Note: the PDK is modified. The flow below ran on IHP SG13G2 with a modified .lib file, in which the cells' delays, pin capacitances and power were randomly rescaled. The results are therefore not those of the original IHP SG13G2. The other PDK files (.lef, .gds, wire RC) are unchanged.

File: src/rtl/wb_mem_arbiter.sv
// -----------------------------------------------------------------------------
// wb_mem_arbiter
//   Wishbone-classic arbiter that lets two masters share one single-port memory.
//   The masters are the control unit's instruction-fetch port and its data port.
//   Once a master holds the grant, transfers pass through with no added wait
//   states. A bus-timeout watchdog returns err if the memory never acks, so the
//   CPU cannot hang on a missing ack.
//
//   Parameters
//     AW       address width
//     DW       data width
//     RR       0: fixed priority (data wins); 1: round-robin on simultaneous request
//     TIMEOUT  strobe-without-ack cycles before err is returned; 0 disables
//
//   Ports
//     clk, rst                      clock (rising edge), async reset (active-low)
//     inst_cyc_i/stb_i/adr_i        fetch master request
//     inst_ack_o/err_o/dat_o        fetch master response
//     data_cyc_i/stb_i/we_i/adr_i   data master request
//     data_dat_i                    data master write data
//     data_ack_o/err_o/dat_o        data master response
//     mem_cyc_o/stb_o/we_o          memory port control
//     mem_adr_o/dat_o               memory port address / write data
//     mem_dat_i, mem_ack_i          memory port read data / ack
//     grant_o                       01 inst owns bus, 10 data owns bus, 00 idle
//
//   state | meaning
//   ------+--------------------------------------------------------------
//   IDLE  | no owner; memory port quiet; arbitrate every cycle
//   GNT_I | fetch master owns the memory port until its cyc drops
//   GNT_D | data master owns the memory port until its cyc drops
// -----------------------------------------------------------------------------
module wb_mem_arbiter #(
    parameter int AW      = 32,
    parameter int DW      = 32,
    parameter int RR      = 0,
    parameter int TIMEOUT = 16
) (
    input  logic          clk,
    input  logic          rst,

    input  logic          inst_cyc_i,
    input  logic          inst_stb_i,
    input  logic [AW-1:0] inst_adr_i,
    output logic          inst_ack_o,
    output logic          inst_err_o,
    output logic [DW-1:0] inst_dat_o,

    input  logic          data_cyc_i,
    input  logic          data_stb_i,
    input  logic          data_we_i,
    input  logic [AW-1:0] data_adr_i,
    input  logic [DW-1:0] data_dat_i,
    output logic          data_ack_o,
    output logic          data_err_o,
    output logic [DW-1:0] data_dat_o,

    output logic          mem_cyc_o,
    output logic          mem_stb_o,
    output logic          mem_we_o,
    output logic [AW-1:0] mem_adr_o,
    output logic [DW-1:0] mem_dat_o,
    input  logic [DW-1:0] mem_dat_i,
    input  logic          mem_ack_i,

    output logic [1:0]    grant_o
);

    // Encodings double as the grant_o value.
    typedef enum logic [1:0] {
        IDLE  = 2'b00,
        GNT_I = 2'b01,
        GNT_D = 2'b10
    } state_t;

    state_t state;
    state_t state_nxt;
    state_t pick;
    logic   last_gnt_data;   // 0: fetch master was granted last, 1: data master
    logic   xfer_ack;
    logic   timeout_hit;

    // Winner if the bus were free this cycle.
    always_comb begin
        pick = IDLE;
        if (inst_cyc_i && data_cyc_i) begin
            if (RR != 0)
                pick = last_gnt_data ? GNT_I : GNT_D;
            else
                pick = GNT_D;
        end else if (data_cyc_i) begin
            pick = GNT_D;
        end else if (inst_cyc_i) begin
            pick = GNT_I;
        end
    end

    // The owner keeps the bus while its cyc stays high. Handover to the next
    // master happens in the same cycle the owner lets go, so there is no dead cycle.
    always_comb begin
        state_nxt = state;
        case (state)
            IDLE:    state_nxt = pick;
            GNT_I:   if (!inst_cyc_i) state_nxt = pick;
            GNT_D:   if (!data_cyc_i) state_nxt = pick;
            default: state_nxt = IDLE;
        endcase
    end

    always_ff @(posedge clk or negedge rst) begin
        if (!rst) begin
            state         <= IDLE;
            last_gnt_data <= 1'b0;
        end else begin
            state <= state_nxt;
            if (state_nxt == GNT_I)
                last_gnt_data <= 1'b0;
            else if (state_nxt == GNT_D)
                last_gnt_data <= 1'b1;
        end
    end

    // The memory-port mux is decoded from the registered state. An async reset
    // therefore drops the bus at once, without waiting for a clock edge.
    // The strobe is qualified with cyc. Once the owner has let go, a late
    // mem_ack_i matches no strobe and is discarded.
    always_comb begin
        mem_cyc_o = 1'b0;
        mem_stb_o = 1'b0;
        mem_we_o  = 1'b0;
        mem_adr_o = '0;
        mem_dat_o = '0;
        case (state)
            GNT_I: begin
                mem_cyc_o = inst_cyc_i;
                mem_stb_o = inst_cyc_i & inst_stb_i;
                mem_adr_o = inst_adr_i;
            end
            GNT_D: begin
                mem_cyc_o = data_cyc_i;
                mem_stb_o = data_cyc_i & data_stb_i;
                mem_we_o  = data_cyc_i & data_we_i;
                mem_adr_o = data_adr_i;
                mem_dat_o = data_dat_i;
            end
            default: ;
        endcase
    end

    assign xfer_ack = mem_stb_o & mem_ack_i;

    // The watchdog counts strobe cycles that get no ack. err is raised during
    // the TIMEOUT-th such cycle. An ack in that same cycle wins over err.
    generate
        if (TIMEOUT > 0) begin : g_wd
            localparam int CW = $clog2(TIMEOUT + 1);
            localparam logic [CW-1:0] WD_LAST = CW'(TIMEOUT - 1);

            logic [CW-1:0] wd_cnt;

            always_ff @(posedge clk or negedge rst) begin
                if (!rst)
                    wd_cnt <= '0;
                else if ((state_nxt != state) || !mem_stb_o || mem_ack_i || timeout_hit)
                    wd_cnt <= '0;
                else
                    wd_cnt <= wd_cnt + 1'b1;
            end

            assign timeout_hit = mem_stb_o & ~mem_ack_i & (wd_cnt == WD_LAST);
        end else begin : g_no_wd
            assign timeout_hit = 1'b0;
        end
    endgenerate

    assign inst_ack_o = (state == GNT_I) & xfer_ack;
    assign inst_err_o = (state == GNT_I) & timeout_hit;
    assign data_ack_o = (state == GNT_D) & xfer_ack;
    assign data_err_o = (state == GNT_D) & timeout_hit;

    assign inst_dat_o = mem_dat_i;
    assign data_dat_o = mem_dat_i;

    assign grant_o = state;

endmodule

File: config.mk
export PLATFORM = ihp-sg13g2
export DESIGN_NAME = wb_mem_arbiter
export DESIGN_NICKNAME = d
export VERILOG_FILES = /design/src/rtl/wb_mem_arbiter.sv
export SDC_FILE = /design/constraint.sdc
export NUM_CORES = 1
export LEC_CHECK = 0
export BUFFER_PORTS_ARGS = -buffer_cell sg13g2_buf_4
export CORE_UTILIZATION = 31
export CTS_BUF_LIST = sg13g2_buf_8
export DETAILED_ROUTE_END_ITERATION = 8
export LIB_FILES = /design/modified/sg13g2_stdcell_typ_1p20V_25C.lib
export PLACE_DENSITY = 0.95
export SYNTH_ARGS = -nofsm -noshare
export SYNTH_HDL_FRONTEND = slang
export SYNTH_SLANG_ARGS = --single-unit
File: constraint.sdc
create_clock -name clk -period 3.1 [get_ports clk]
set_input_delay 0.62 -clock clk [delete_from_list [all_inputs] [get_ports clk]]
set_output_delay 0.62 -clock clk [all_outputs]
set_load 0.01 [all_outputs]
File: ihp-sg13g2_excerpts/config.mk
# From ihp-sg13g2/config.mk (excerpt)
# The design's config.mk overrides what is set with ?=.
export DONT_USE_CELLS += \
sg13g2_lgcp_1 \
sg13g2_sighold \
sg13g2_slgcp_1 \
sg13g2_dfrbp_2
export IO_PLACER_V ?= Metal2
export IO_PLACER_H ?= Metal3
export CORE_MARGIN ?= 17.5
export PLACE_DENSITY ?= 0.65
export MIN_ROUTING_LAYER    ?= Metal2
export MAX_ROUTING_LAYER    ?= Metal5
File: ihp-sg13g2_excerpts/tech.lef
# From ihp-sg13g2/lef/sg13g2_tech.lef (excerpt)
LAYER Metal1
  TYPE ROUTING ;
  DIRECTION HORIZONTAL ;
  PITCH 0.42 ;
  WIDTH 0.16 ;
END Metal1
LAYER Metal2
  TYPE ROUTING ;
  DIRECTION VERTICAL ;
  PITCH 0.48 ;
  WIDTH 0.20 ;
END Metal2
LAYER Metal3
  TYPE ROUTING ;
  DIRECTION HORIZONTAL ;
  PITCH 0.42 ;
  WIDTH 0.20 ;
END Metal3
LAYER Metal4
  TYPE ROUTING ;
  DIRECTION VERTICAL ;
  PITCH 0.48 ;
  WIDTH 0.20 ;
END Metal4
LAYER Metal5
  TYPE ROUTING ;
  DIRECTION HORIZONTAL ;
  PITCH 0.42 ;
  WIDTH 0.20 ;
END Metal5
# From ihp-sg13g2/lef/sg13g2_stdcell.lef (excerpt)
SITE CoreSite
  CLASS CORE ;
  SIZE 0.48 BY 3.78 ;
END CoreSite
File: ihp-sg13g2_excerpts/setRC.tcl
# From ihp-sg13g2/setRC.tcl (excerpt)
# kohm/um and pF/um, for estimates until the routed wires are extracted.
set_layer_rc -layer Metal2 -resistance 2.53519E-03 -capacitance 1.69121E-04
set_layer_rc -layer Metal3 -resistance 1.54329E-03 -capacitance 1.82832E-04
set_layer_rc -layer Metal4 -resistance 6.31424E-04 -capacitance 1.66454E-04
set_layer_rc -layer Metal5 -resistance 6.84051E-04 -capacitance 8.57431E-05
set_wire_rc -signal -resistance 2.07259E-03 -capacitance 1.73072E-04
set_wire_rc -clock -resistance 2.48603E-03 -capacitance 1.44812E-04
File: ihp-sg13g2_excerpts/modified/cells.lib
/* modified .lib (not the original values) */
/* An excerpt, not the whole library; the values are the modified ones that the flow read. Cells:
   for some kinds of gate, the type with the most total area after synthesis of the first run. It
   also covers part of the worst setup path after layout of the first run. Some of that path's arcs
   have their delay table, with only the index points near the path's slews and loads. Of an arc's
   conditions, only those that set its delay on the path are kept. The other tables are samples, cut
   to their first index points. Everything else is left out. */
/* /design/modified/sg13g2_stdcell_typ_1p20V_25C.lib (modified) */
library (sg13g2_stdcell_typ_1p20V_25C) {
  delay_model : table_lookup;
  capacitive_load_unit (1,pf);
  leakage_power_unit : "1pW";
  time_unit : "1ns";
  voltage_unit : "1V";
  nom_voltage : 1.2;
  power_lut_template (POWER_7x7ds1) {
    variable_1 : input_transition_time;
    variable_2 : total_output_net_capacitance;
  }
  lu_table_template (TIMING_DELAY_7x7ds1) {
    variable_1 : input_net_transition;
    variable_2 : total_output_net_capacitance;
  }
  power_lut_template (passive_POWER_7x1ds1) {
    variable_1 : input_transition_time;
  }
  cell (sg13g2_a22oi_1) {
    area : 10.8486;
    cell_leakage_power : 101.371;
    pin (Y) {
      direction : "output";
      function : "!((A1*A2)+(B1*B2))";
      timing () {
        related_pin : "B1";
        timing_sense : negative_unate;
        timing_type : combinational;
        when : "(A1 * !A2)";
        cell_fall (TIMING_DELAY_7x7ds1) {
          index_1 ("0.174, 0.3294");
          index_2 ("0.001, 0.0234, 0.039");
          values ( \
            "0.109012, 0.271831, 0.363201", \
            "0.137637, 0.341692, 0.44432" \
          );
        }
      }
      internal_power () {
        related_pin : "B2";
        rise_power (POWER_7x7ds1) {
          index_1 ("0.0186, 0.0966");
          index_2 ("0.001, 0.0234");
          values ( \
            "0.00419729, 0.00459363", \
            "0.00376776, 0.00422686" \
          );
        }
      }
    }
    pin (A1) {
      direction : "input";
      capacitance : 0.00310361;
      rise_capacitance : 0.00308057;
      fall_capacitance : 0.00312665;
    }
    pin (A2) {
      direction : "input";
      capacitance : 0.00309569;
      rise_capacitance : 0.00314706;
      fall_capacitance : 0.00304433;
    }
    pin (B1) {
      direction : "input";
      capacitance : 0.00303787;
      rise_capacitance : 0.00317505;
      fall_capacitance : 0.0029007;
    }
    pin (B2) {
      direction : "input";
      capacitance : 0.00301539;
      rise_capacitance : 0.00307879;
      fall_capacitance : 0.002952;
    }
  }
  cell (sg13g2_and2_1) {
    area : 9.072;
    cell_leakage_power : 57.7962;
    pin (X) {
      direction : "output";
      function : "(A*B)";
      timing () {
        related_pin : "A";
        timing_sense : positive_unate;
        timing_type : combinational;
        cell_rise (TIMING_DELAY_7x7ds1) {
          index_1 ("0.0186, 0.0966");
          index_2 ("0.001, 0.0234, 0.039");
          values ( \
            "0.0636456, 0.129679, 0.171634", \
            "0.0945477, 0.161515, 0.203397" \
          );
        }
      }
    }
    pin (A) {
      direction : "input";
      capacitance : 0.00165266;
      rise_capacitance : 0.00165384;
      fall_capacitance : 0.00165148;
    }
    pin (B) {
      direction : "input";
      capacitance : 0.00164848;
      rise_capacitance : 0.00168317;
      fall_capacitance : 0.00161378;
    }
  }
  cell (sg13g2_buf_1) {
    area : 7.2576;
    cell_leakage_power : 66.1902;
    pin (X) {
      direction : "output";
      function : "A";
      timing () {
        related_pin : "A";
        timing_sense : positive_unate;
        timing_type : combinational;
        cell_rise (TIMING_DELAY_7x7ds1) {
          index_1 ("0.0966, 0.174, 0.3294");
          index_2 ("0.0234, 0.039, 0.0648");
          values ( \
            "0.210411, 0.271954, 0.373213", \
            "0.240798, 0.302224, 0.403653", \
            "0.285813, 0.347122, 0.448094" \
          );
        }
      }
      internal_power () {
        related_pin : "A";
        rise_power (POWER_7x7ds1) {
          index_1 ("0.0186, 0.0966, 0.174");
          index_2 ("0.001, 0.0234");
          values ( \
            "0.0084002, 0.0090029", \
            "0.00800128, 0.00849529", \
            "0.00805713, 0.00841953" \
          );
        }
      }
    }
    pin (A) {
      direction : "input";
      capacitance : 0.00196915;
      rise_capacitance : 0.00199468;
      fall_capacitance : 0.00194362;
    }
  }
  cell (sg13g2_buf_4) {
    area : 14.5152;
    pin (X) {
      direction : "output";
      function : "A";
      timing () {
        related_pin : "A";
        timing_sense : positive_unate;
        timing_type : combinational;
        cell_rise (TIMING_DELAY_7x7ds1) {
          index_1 ("0.0186, 0.0966");
          index_2 ("0.001, 0.0936, 0.156");
          values ( \
            "0.0999164, 0.206526, 0.268597", \
            "0.158712, 0.266989, 0.328737" \
          );
        }
      }
    }
    pin (A) {
      direction : "input";
      capacitance : 0.00322087;
      rise_capacitance : 0.0033575;
      fall_capacitance : 0.00308425;
    }
  }
  cell (sg13g2_dfrbpq_1) {
    area : 48.9888;
    cell_leakage_power : 260.363;
    pin (Q) {
      direction : "output";
      function : "IQ";
      timing () {
        related_pin : "CLK";
        timing_sense : non_unate;
        timing_type : rising_edge;
        cell_rise (TIMING_DELAY_7x7ds1) {
          index_1 ("0.0186, 0.0966");
          index_2 ("0.001, 0.0234");
          values ( \
            "0.225089, 0.319041", \
            "0.279192, 0.373971" \
          );
        }
      }
    }
    pin (CLK) {
      direction : "input";
      capacitance : 0.00207726;
      rise_capacitance : 0.00222701;
      fall_capacitance : 0.00190255;
      internal_power () {
        rise_power (passive_POWER_7x1ds1) {
          index_1 ("0.0186, 0.0966, 0.174");
          values ( \
            "0.0134771, 0.0130058, 0.013038" \
          );
        }
      }
    }
    pin (D) {
      direction : "input";
      capacitance : 0.00106471;
      rise_capacitance : 0.00105715;
      fall_capacitance : 0.00107229;
    }
    pin (RESET_B) {
      direction : "input";
      capacitance : 0.00381499;
      rise_capacitance : 0.00382244;
      fall_capacitance : 0.00380879;
    }
    ff (IQ,IQN) {
      clear : "RESET_B'";
      clocked_on : "CLK";
      next_state : "D";
    }
  }
  cell (sg13g2_inv_1) {
    area : 5.4432;
    cell_leakage_power : 46.6224;
    pin (Y) {
      direction : "output";
      function : "!(A)";
      timing () {
        related_pin : "A";
        timing_sense : negative_unate;
        timing_type : combinational;
        cell_rise (TIMING_DELAY_7x7ds1) {
          index_1 ("0.0966, 0.174");
          index_2 ("0.001, 0.0234, 0.039");
          values ( \
            "0.0362484, 0.115915, 0.156831", \
            "0.045008, 0.146537, 0.192226" \
          );
        }
      }
    }
    pin (A) {
      direction : "input";
      capacitance : 0.00246601;
      rise_capacitance : 0.00251051;
      fall_capacitance : 0.00242151;
    }
  }
  cell (sg13g2_mux2_1) {
    area : 18.144;
    cell_leakage_power : 187.218;
    pin (X) {
      direction : "output";
      function : "(!S*A0)+(S*A1)";
      timing () {
        related_pin : "A0";
        timing_sense : positive_unate;
        timing_type : combinational;
        cell_rise (TIMING_DELAY_7x7ds1) {
          index_1 ("0.0186, 0.0966");
          index_2 ("0.001, 0.0234, 0.039");
          values ( \
            "0.0738744, 0.139909, 0.181417", \
            "0.107082, 0.173428, 0.215026" \
          );
        }
      }
    }
    pin (A0) {
      direction : "input";
      capacitance : 0.00230786;
      rise_capacitance : 0.0023431;
      fall_capacitance : 0.00227261;
    }
    pin (A1) {
      direction : "input";
      capacitance : 0.00239423;
      rise_capacitance : 0.00242933;
      fall_capacitance : 0.00235913;
    }
    pin (S) {
      direction : "input";
      capacitance : 0.00419176;
      rise_capacitance : 0.00423017;
      fall_capacitance : 0.00415334;
    }
  }
  cell (sg13g2_nand2b_1) {
    area : 9.072;
    cell_leakage_power : 79.7432;
    pin (Y) {
      direction : "output";
      function : "!(!A_N*B)";
      timing () {
        related_pin : "A_N";
        timing_sense : positive_unate;
        timing_type : combinational;
        cell_rise (TIMING_DELAY_7x7ds1) {
          index_1 ("0.0186, 0.0966, 0.174");
          index_2 ("0.001, 0.0234");
          values ( \
            "0.0614661, 0.138724", \
            "0.10082, 0.178752", \
            "0.12564, 0.204285" \
          );
        }
      }
    }
    pin (A_N) {
      direction : "input";
      capacitance : 0.00145742;
      rise_capacitance : 0.00147686;
      fall_capacitance : 0.00143797;
    }
    pin (B) {
      direction : "input";
      capacitance : 0.00196649;
      rise_capacitance : 0.00204341;
      fall_capacitance : 0.00188958;
    }
  }
  cell (sg13g2_nor2b_1) {
    area : 9.072;
    pin (Y) {
      direction : "output";
      function : "!(A+!B_N)";
      timing () {
        related_pin : "B_N";
        timing_sense : positive_unate;
        timing_type : combinational;
        cell_rise (TIMING_DELAY_7x7ds1) {
          index_1 ("0.174, 0.3294, 0.6408");
          index_2 ("0.001, 0.0234");
          values ( \
            "0.140958, 0.287186", \
            "0.175003, 0.322114", \
            "0.221643, 0.372217" \
          );
        }
      }
    }
    pin (A) {
      direction : "input";
      capacitance : 0.00277731;
      rise_capacitance : 0.00284751;
      fall_capacitance : 0.0027071;
    }
    pin (B_N) {
      direction : "input";
      capacitance : 0.00215263;
      rise_capacitance : 0.00218132;
      fall_capacitance : 0.00212395;
    }
  }
  cell (sg13g2_nor3_1) {
    area : 9.072;
    cell_leakage_power : 38.0336;
    pin (Y) {
      direction : "output";
      function : "!(A+B+C)";
    }
    pin (A) {
      direction : "input";
      capacitance : 0.00286043;
      rise_capacitance : 0.00282162;
      fall_capacitance : 0.00289923;
    }
    pin (B) {
      direction : "input";
      capacitance : 0.00287115;
      rise_capacitance : 0.00286202;
      fall_capacitance : 0.00288029;
    }
    pin (C) {
      direction : "input";
      capacitance : 0.00275382;
      rise_capacitance : 0.00282737;
      fall_capacitance : 0.00268027;
    }
  }
  cell (sg13g2_o21ai_1) {
    area : 9.072;
    cell_leakage_power : 110.177;
    pin (Y) {
      direction : "output";
      function : "!((A1+A2)*B1)";
      timing () {
        related_pin : "A1";
        timing_sense : negative_unate;
        timing_type : combinational;
        cell_rise (TIMING_DELAY_7x7ds1) {
          index_1 ("0.0186, 0.0966, 0.174");
          index_2 ("0.001, 0.0234, 0.039");
          values ( \
            "0.0721888, 0.241517, 0.357463", \
            "0.102976, 0.276515, 0.392766", \
            "0.122995, 0.306466, 0.423143" \
          );
        }
      }
    }
    pin (A1) {
      direction : "input";
      capacitance : 0.00310183;
      rise_capacitance : 0.00318705;
      fall_capacitance : 0.00301661;
    }
    pin (A2) {
      direction : "input";
      capacitance : 0.00307335;
      rise_capacitance : 0.00324534;
      fall_capacitance : 0.00290137;
    }
    pin (B1) {
      direction : "input";
      capacitance : 0.00295286;
      rise_capacitance : 0.00303565;
      fall_capacitance : 0.00287007;
    }
  }
  cell (sg13g2_xor2_1) {
    area : 14.5152;
    cell_leakage_power : 107.194;
    pin (X) {
      direction : "output";
      function : "(A^B)";
      timing () {
        related_pin : "A";
        timing_sense : non_unate;
        timing_type : combinational;
        cell_rise (TIMING_DELAY_7x7ds1) {
          index_1 ("0.0186, 0.0966");
          index_2 ("0.001, 0.0234");
          values ( \
            "0.085153, 0.276467", \
            "0.126642, 0.324462" \
          );
        }
      }
    }
    pin (A) {
      direction : "input";
      capacitance : 0.00396424;
      rise_capacitance : 0.00401142;
      fall_capacitance : 0.00391705;
    }
    pin (B) {
      direction : "input";
      capacitance : 0.00354357;
      rise_capacitance : 0.00359957;
      fall_capacitance : 0.00348757;
    }
  }
}
# results with the modified .lib
The excerpt's cells in the synthesized netlist of the first run
{"cell_type": "buf_1", "n": 65, "area_um2": 471.7}
{"cell_type": "a22oi_1", "n": 32, "area_um2": 347.2}
{"cell_type": "dfrbpq_1", "n": 7, "area_um2": 342.9}
{"cell_type": "and2_1", "n": 34, "area_um2": 308.4}
{"cell_type": "inv_1", "n": 35, "area_um2": 190.5}
{"cell_type": "nor3_1", "n": 6, "area_um2": 54.4}
{"cell_type": "xor2_1", "n": 2, "area_um2": 29.0}
{"cell_type": "nand2b_1", "n": 3, "area_um2": 27.2}
{"cell_type": "o21ai_1", "n": 3, "area_um2": 27.2}
{"cell_type": "mux2_1", "n": 1, "area_um2": 18.1}
{"cell_type": "buf_4", "n": 1, "area_um2": 14.5}
{"cell_type": "nor2b_1", "n": 1, "area_um2": 9.1}
{"cell_type": "other types (10)", "n": 26, "area_um2": 355.6}
{"cell_type": "total", "n": 216, "area_um2": 2196.0}

Slew, load and delay along the final worst setup path of the first run
Extracted parasitics: loads include the wires, and delays are computed at the effective capacitance, not at the whole load.
{"block": "layout_path_start", "path_type": "register to output", "launch_clock_arrival_ns": 0.1708}
{"cell_type": "dfrbpq_1", "pins": "CLK->Q", "edges": "rise->rise", "wire_delay_in_ns": 0.0000, "in_slew_ns": 0.0299, "load_cap_pF": 0.0149, "cell_delay_ns": 0.2912, "t_out_ns": 0.4620}
{"cell_type": "buf_1", "pins": "A->X", "edges": "rise->rise", "wire_delay_in_ns": 0.0001, "in_slew_ns": 0.0992, "load_cap_pF": 0.0300, "cell_delay_ns": 0.2372, "t_out_ns": 0.6993}
{"cell_type": "nor2b_1", "pins": "B_N->Y", "edges": "rise->rise", "wire_delay_in_ns": 0.0002, "in_slew_ns": 0.1808, "load_cap_pF": 0.0157, "cell_delay_ns": 0.2382, "t_out_ns": 0.9378}
{"cell_type": "buf_1", "pins": "A->X", "edges": "rise->rise", "wire_delay_in_ns": 0.0002, "in_slew_ns": 0.1739, "load_cap_pF": 0.0287, "cell_delay_ns": 0.2614, "t_out_ns": 1.1993}
{"cell_type": "buf_1", "pins": "A->X", "edges": "rise->rise", "wire_delay_in_ns": 0.0006, "in_slew_ns": 0.1742, "load_cap_pF": 0.0397, "cell_delay_ns": 0.3045, "t_out_ns": 1.5044}
{"cell_type": "a22oi_1", "pins": "B1->Y", "edges": "rise->fall", "wire_delay_in_ns": 0.0006, "in_slew_ns": 0.2358, "load_cap_pF": 0.0053, "cell_delay_ns": 0.1548, "t_out_ns": 1.6599}
{"cell_type": "inv_1", "pins": "A->Y", "edges": "fall->rise", "wire_delay_in_ns": 0.0000, "in_slew_ns": 0.1122, "load_cap_pF": 0.0042, "cell_delay_ns": 0.0499, "t_out_ns": 1.7098}
{"cell_type": "buf_4", "pins": "A->X", "edges": "rise->rise", "wire_delay_in_ns": 0.0000, "in_slew_ns": 0.0383, "load_cap_pF": 0.0134, "cell_delay_ns": 0.1291, "t_out_ns": 1.8389}
{"block": "layout_path_end", "arrival_time_ns": 1.8391, "t_required_ns": 2.4800, "slack_ns": 0.6409}

# results with the modified .lib
==> summary.md, run 1 <==
| Metric | Value |
|---|---|
| Metal3 WL | `4300 um` |
| Status | `finished clean` |
| WP data arrival | `around 1.8 ns` |
| Hold buffer count at cts | `0` |
| Crit Path Max Fanout | `8` |
| Grt total ovfl | `0` |
| Most frequent cell after synthesis | `buf_1` |
| Via count | `1,606` |
| WP data required | `2.48 ns` |
| RSZ-0062 raised after global routing | `false` |
| Largest cells by area after synthesis | `buf_1 (21%), a22oi_1 (16%), dfrbpq_1 (16%), and2_1 (14%), inv_1 (8.7%)` |
| Post-cts sizing count | `0` |
| Least-Margin Pin Slew | `0.236 ns` |
| Final wirelength | `9290 um` |
| Final Max Slew Viols | `0` |
| TritonCTS clock tree | `done` |
| Root Buffer | `buf_8` |
| Bufs on Longest Clock Path | `2` |
| Metal4 wire len | `195 um` |
| Syn Area/Cell | `10.2 um^2` |
| Critical Path Start Type | `flip-flop` |
| HP Class | `reg2reg` |
| Fmax achieved | `407 MHz` |
| Peak supply drop | `0.00189 V` |
| Chip height | `119 um` |
| Synthesized cell area | `0.00220 mm^2` |
| Placed inst area | `0.00419 mm^2` |
| # DRC | `0` |
| Post-DRT Antenna Nets | `0` |
| H-Tree Level Count | `1` |
| Post-synthesis register bit count | `7` |
| Max Cap Viol | `0` |
| Pin count of the biggest net entering global routing | `9` |
| TAP cells | `0` |
| CTS buffer count | `3` |
| Synthesized instance count | `between 200 and 250` |
| Die area | `roughly 0.014 mm^2` |
| Core area | `0.00663 mm^2` |
| Crit Path Class | `reg2out` |
| Number of fill cells in the layout | `~360` |
| Final period util | `approximately 80%` |
| Global-route wire length before repair | `13,100 um` |
| Leakage | `117 nW` |
| Pre-antenna DRT Iters | `4` |
| Synth unique cells | `22` |
| DR WL/cell | `between 20 and 30 um` |
| Total clock sinks | `7` |
| Buffer count from post-CTS setup fixing | `0` |
| Io pins | `273` |
| Hold path start | `g_wd.wd_cnt[4]` |
| Reg2reg start | `grant_o[1]` |
| GR Util All Layers | `8.41%` |
| Main synth FF type | `dfrbpq_1` |
| # setup viols final | `0` |
| Uppermost routed layer | `Metal4` |
| Max-fanout violation count | `0` |
| DPL Wire Length | `8710 um` |
| Area growth, synth to finish | `94.4%` |
| Post-route cell area | `0.00427 mm^2` |
| I/O Buffers | `176` |
| Syn Nets | `around 350` |
| Post-synth top area cell | `buf_1` |
| CP Launch Point | `grant_o[0]` |
| Vias in the first global route | `approximately 1,600` |
| # diodes | `0` |
| Initial antenna violation count | `0` |
| Die width | `119 um` |
| Final hold violation count | `0` |
| Starting Density | `33.1%` |
| Critical Path End Type | `output port` |
| NumNets Final | `474` |
| Initial DRC Count | `70` |
| Top-area cell type share of the netlist area | `around 21%` |
| Clk slew on worst S/H paths | `0.03 ns` |
| Clock latency at the later pin of the worst-skew pair | `0.17 ns` |
| TNS Setup | `0 ns` |
| Part of the Yosys area used for sequential elements | `15.6%` |
| Most instantiated cells after synthesis | `buf_1 (65), inv_1 (35), and2_1 (34)` |
| Synth warn | `1` |
| Crit path time final | `~2.5 ns` |
| Relative slew slack | `between 90% and 100%` |
| Vias per cell | `4.77` |
| Routability congestion estimate | `between 0.5 and 0.6` |
| Routed length on Metal2 | `4790 um` |
| Core Rows | `21` |
| Final Skew | `0.000856 ns` |
| Share of cells above drive strength 1 | `53.7%` |
| Power per cell area | `134 mW/mm^2` |
## stage by stage
step	util, %	hold slack, ns	cells	power (W)	worst slack (ns)
finish	64.4	0.389	337	0.000573	0.641
global route	64.4	0.435	337	0.000595	0.451
CTS	64.4	0.394	337	0.000576	0.611
detailed placement	63.3	0.384	333	0.000449	0.818
global placement	63.3	0.377	333	0.000445	0.872
floorplan	-	0.346	216	0.000279	1.26
## flip-flops by register name (all words and copies together), names as in the netlist
| register | count |
|---|---|
| grant_o | 2 |
| g_wd.wd_cnt | 5 |
## power breakdown
part	internal (W)	switching, W	total, W
clock	0.000105	0.0000216	0.000126
combinational	0.000210	0.0000829	0.000293
sequential	0.000152	0.00000105	0.000153
## final cells by class
class / instances / area, um^2 / area share, %
clock buffer: 3 / 70.8 / 1.66
clock inverter: 1 / 5.44 / 0.127
inverter: 35 / 191 / 4.46
multi-input combinational: 96 / 967 / 22.6
sequential: 7 / 343 / 8.03
timing repair buffer: 195 / 2690 / 63.1
## routing by layer
layer / GRT usage, % / vias to the layer above
Metal1: - / 871
Metal3: 13.5 / 38
Metal2: 20.5 / 697
Metal5: 0 / -
Metal4: 0.468 / 0
## logic make-up after synthesis
| family | after synthesis | synth area share [%] |
|---|---|---|
| buffers and inverters | 113 | 40.4 |
| muxes | 1 | 0.826 |
| AOI/OAI and AO/OA | 35 | 17.0 |
| DFF | 7 | 15.6 |
| xor gates and xnor gates | 3 | 1.98 |
| and+or+nand+nor | 57 | 24.1 |
## final timing paths
check,endpoint,slack (ns),depth (start not counted)
hold / removal,g_wd.wd_cnt[4],0.39,2
setup / recovery,mem_adr_o[1],0.64,7
min in group asynchronous,grant_o[1],0.74,1
hold reg to reg,g_wd.wd_cnt[4],0.39,2
max in group asynchronous,g_wd.wd_cnt[2],2.33,1
setup reg to reg,g_wd.wd_cnt[3],1.82,5
## worst max-delay path: stages, from the launching register on
cell	delay, ns
dfrbpq_1	0.29
buf_1	0.24
nor2b_1	0.24
buf_1	0.26
buf_1	0.30
a22oi_1	0.15
inv_1	0.05
buf_4	0.13
## cells in the final DEF, fill, tap and decap left out, drive strengths merged
cell type  instances
nand3b             1
nand3              3
xor2               2
nand2              3
nand4              1
nand2b             3
nor3               6
dfrbpq             7
a22oi             32
nor4               3
and2              34
xnor2              1
nor2b              2
inv               36
mux2               1
o21ai              3
and3               1
buf              198
Note: power is estimated with default switching activity, not from simulation.
==> run 2, diff against run 1 <==
Settings changed: ABC_AREA set to 1, CORE_UTILIZATION 31 to 26, PLACE_DENSITY 0.95 to 0.86.
Clock period 3.1 ns to 2.03 ns, I/O delays scaled along.
# results with the modified .lib
==> summary.md, run 2 <==
| Metric | Value |
|---|---|
| TNS Setup | `0 ns (unchanged)` |
| Largest cells by area after synthesis | `buf_1 (21%), dfrbpq_1 (15%), nor2b_1 (15%), o21ai_1 (14%), nand2_1 (12%)` |
| Reg2reg end | `g_wd.wd_cnt[1]` |
| Post-synth top area cell | `buf_1` |
| WP data arrival | `1.45 ns (-0.39 ns)` |
| Clock latency at the later pin of the worst-skew pair | `0.17 ns (about the same)` |
| CP Launch Point | `grant_o[1]` |
| Placed cell count | `369 (+11%)` |
| Fmax achieved | `about 540 MHz` |
| DPL Wire Length | `8630 um (-0.87%)` |
| Hold Slack | `0.393 ns (+0.00454 ns)` |
| Total clock sinks | `7 (unchanged)` |
| Synthesized instance count | `248 (+15%)` |
| Synth unique cells | `19 (-14%)` |
| Syn Nets | `384 (+9.1%)` |
| Max-fanout violation count | `0 (unchanged)` |
| Final hold violation count | `0 (unchanged)` |
| Least-Margin Pin Slew | `0.226 ns (-0.00959 ns)` |
| Bufs and invs on worst path | `5 (unchanged)` |
| Routability congestion estimate | `0.612 (+7.3%)` |
| Reg2reg start | `grant_o[0]` |
| Buffer count from post-CTS setup fixing | `0 (unchanged)` |
| Fin util | `53.0% (-11 points)` |
| DR WL/cell | `25.1 um (-9.1%)` |
| Max FFs per register | `5 (unchanged)` |
| Most frequent cells in the layout | `buf_4 (176), inv_1 (39), nand2_1 (38)` |
| Grt total ovfl | `0 (unchanged)` |
| Most frequent cell after synthesis | `buf_1` |
| Commonest non-fill, non-tap cell in the layout | `buf_4` |
| Status | `finished clean` |
| NumNets Final | `510 (+7.6%)` |
| Critical-path top delay cell | `dfrbpq_1` |
| Initial DRC Count | `96 (+37%)` |
| Post-synthesis register bit count | `7 (unchanged)` |
| Max Cap Viol | `0 (unchanged)` |
| CP Cell Sequence | `inv_1 > nor2_2 > inv_1 > buf_1 > buf_1 > o21ai_1 > buf_4` |
| Part of the Yosys area used for sequential elements | `15.4% (-0.25 points)` |
| Die area | `0.0163 mm^2 (+15%)` |
| Io pins | `273 (unchanged)` |
| I/O Buffers | `176 (unchanged)` |
| Final period util | `around nine tenths` |
| R2R setup slack | `0.97 ns (-0.85 ns)` |
| # setup viols final | `0 (unchanged)` |
| Final Skew | `0.00145 ns (+0.000594 ns)` |
| CP Capture Point | `mem_adr_o[22]` |
| Power per cell area | `203 mW/mm^2 (+52%)` |
| CP peak stage delay | `0.32 ns (+0.02 ns)` |
| Initial antenna violation count | `0 (unchanged)` |
| RSZ-0062 raised after global routing | `false` |
| Global-route wire length before repair | `13,400 um (+2.8%)` |
| Crit path time final | `around 1.9 ns` |
| Vias in the first global route | `1,852 (+12%)` |
| Pin count of the biggest net entering global routing | `9 (unchanged)` |
| CTS buffer count | `3 (unchanged)` |
| Final Max Slew Viols | `0 (unchanged)` |
| Peak supply drop | `0.00238 V (+26%)` |
| Most instantiated cells after synthesis | `buf_1 (64), inv_1 (38), nand2_1 (38)` |
| Relative slew slack | `91.0% (+0.38 points)` |
| Crit Path Max Fanout | `8 (unchanged)` |
| Routed length on Metal2 | `5120 um (+6.9%)` |
| Area growth, synth to finish | `98.5%` |
| Share of cells above drive strength 1 | `49.6% (-4.1 points)` |
| Via count | `1,743 (+8.5%)` |
| Critical Path Start Type | `flip-flop` |
| CP top delay family | `buffers and inverters` |
| Main synth FF type | `dfrbpq_1` |
| # DRC | `0 (unchanged)` |
| Crit Path Class | `reg2out` |
| Bufs on Longest Clock Path | `2 (unchanged)` |
| Root Buffer | `buf_8` |
| Metal4 wire len | `96 um (-51%)` |
| Top-area cell type share of the netlist area | `20.8% (-0.67 points)` |
| Syn Area/Cell | `9.00 um^2 (-12%)` |
| WP data required | `1.62 ns (-0.86 ns)` |
| Pre-antenna DRT Iters | `4 (unchanged)` |
| GR Util All Layers | `7.56% (-0.85 points)` |
| Reg2Reg Depth | `6 (+1)` |
| Chip height | `128 um (+7.1%)` |
| # diodes | `0 (unchanged)` |
| Final wirelength | `9350 um (+0.66%)` |
| Core area | `0.00836 mm^2 (+26%)` |
| Clk slew on worst S/H paths | `0.03 ns (about the same)` |
| Critical Path End Type | `output port` |
| Synth warn | `1 (unchanged)` |
| Synthesized cell area | `0.00223 mm^2 (+1.6%)` |
| Levels on crit path | `7 (unchanged)` |
| H-Tree Level Count | `1 (unchanged)` |
| Leakage | `176 nW (+50%)` |
| Vias per cell | `4.67 (-1.9%)` |
| TAP cells | `0 (unchanged)` |
| Core Rows | `24 (+14%)` |
| Post-DRT Antenna Nets | `0 (unchanged)` |
| Die width | `128 um (+7.1%)` |
| Non-Filler Instances | `373 (+11%)` |
| Metal3 WL | `4130 um (-4.0%)` |
| TritonCTS clock tree | `done` |
| HP Class | `reg2reg` |
| Largest register by flop count | `g_wd.wd_cnt` |
| Starting Density | `26.7% (-6.4 points)` |
run 2: final cells by class:
class                   count  area, um^2
inverters                  39         214
fillers                   502        3930
repair buffers            195        2700
clock buffers               3        70.8
flip-flops and latches      7         343
clock inverters             1        5.44
multi-input cells         128        1100
run 2: kinds of logic (layout without fill, tap and decap cells):
group / count (synthesis) / in the layout / synth area share (%)
AOI/OAI and AO/OA: 35 / 35 / 14.4
DFF: 7 / 7 / 15.4
and+or+nand+nor: 92 / 92 / 34.2
buffers and inverters: 113 / 238 / 35.4
xor gates and xnor gates: 1 / 1 / 0.650
run 2: per-layer routing:
layer   GRT usage (%)  part of all wire [%]  vias up
Metal4          0.442                   1.0        0
Metal1              -                     -      933
Metal5              0                     0        -
Metal2           19.2                    55      776
Metal3           11.5                    44       34
run 2: repair_timing:
action / 4_1_cts / 5_1_grt
setup endpoints to repair: 0 / 5
endpoints found under the hold margin: 0 / 0
gates resized for setup: 0 / 2
hold buffers: 0 / 0
run 2: power by group:
group | total, W | internal [W] | switching, W
combinational | 0.000470 | 0.000334 | 0.000135
sequential | 0.000236 | 0.000233 | 0.00000312
clock | 0.000195 | 0.000160 | 0.0000343
run 2: worst min path at each step:
stage,cells after the start,startpoint,to
floorplan,1,g_wd.wd_cnt[4],g_wd.wd_cnt[4]
CTS,1,g_wd.wd_cnt[4],g_wd.wd_cnt[4]
global route,1,g_wd.wd_cnt[4],g_wd.wd_cnt[4]
detailed placement,1,g_wd.wd_cnt[4],g_wd.wd_cnt[4]
finish,1,g_wd.wd_cnt[4],g_wd.wd_cnt[4]
global placement,1,g_wd.wd_cnt[4],g_wd.wd_cnt[4]
run 2: per-stage QoR:
stage          worst slack (ns)  power [W]  instance area (um^2)
3_5_place_dp              0.315   0.000710                  4350
3_3_place_gp              0.404   0.000702                  4350
5_1_grt                 0.00542   0.000934                  4430
4_1_cts                   0.121   0.000904                  4430
6_report                  0.171   0.000900                  4430
2_1_floorplan             0.745   0.000415                  2230
run 2: worst reg2reg max path: cells and delay by family, from the launching register on:
family        cells  stage delay, ns
flops             1            0.33
simple gates      5            0.51
buf+inv           1            0.05
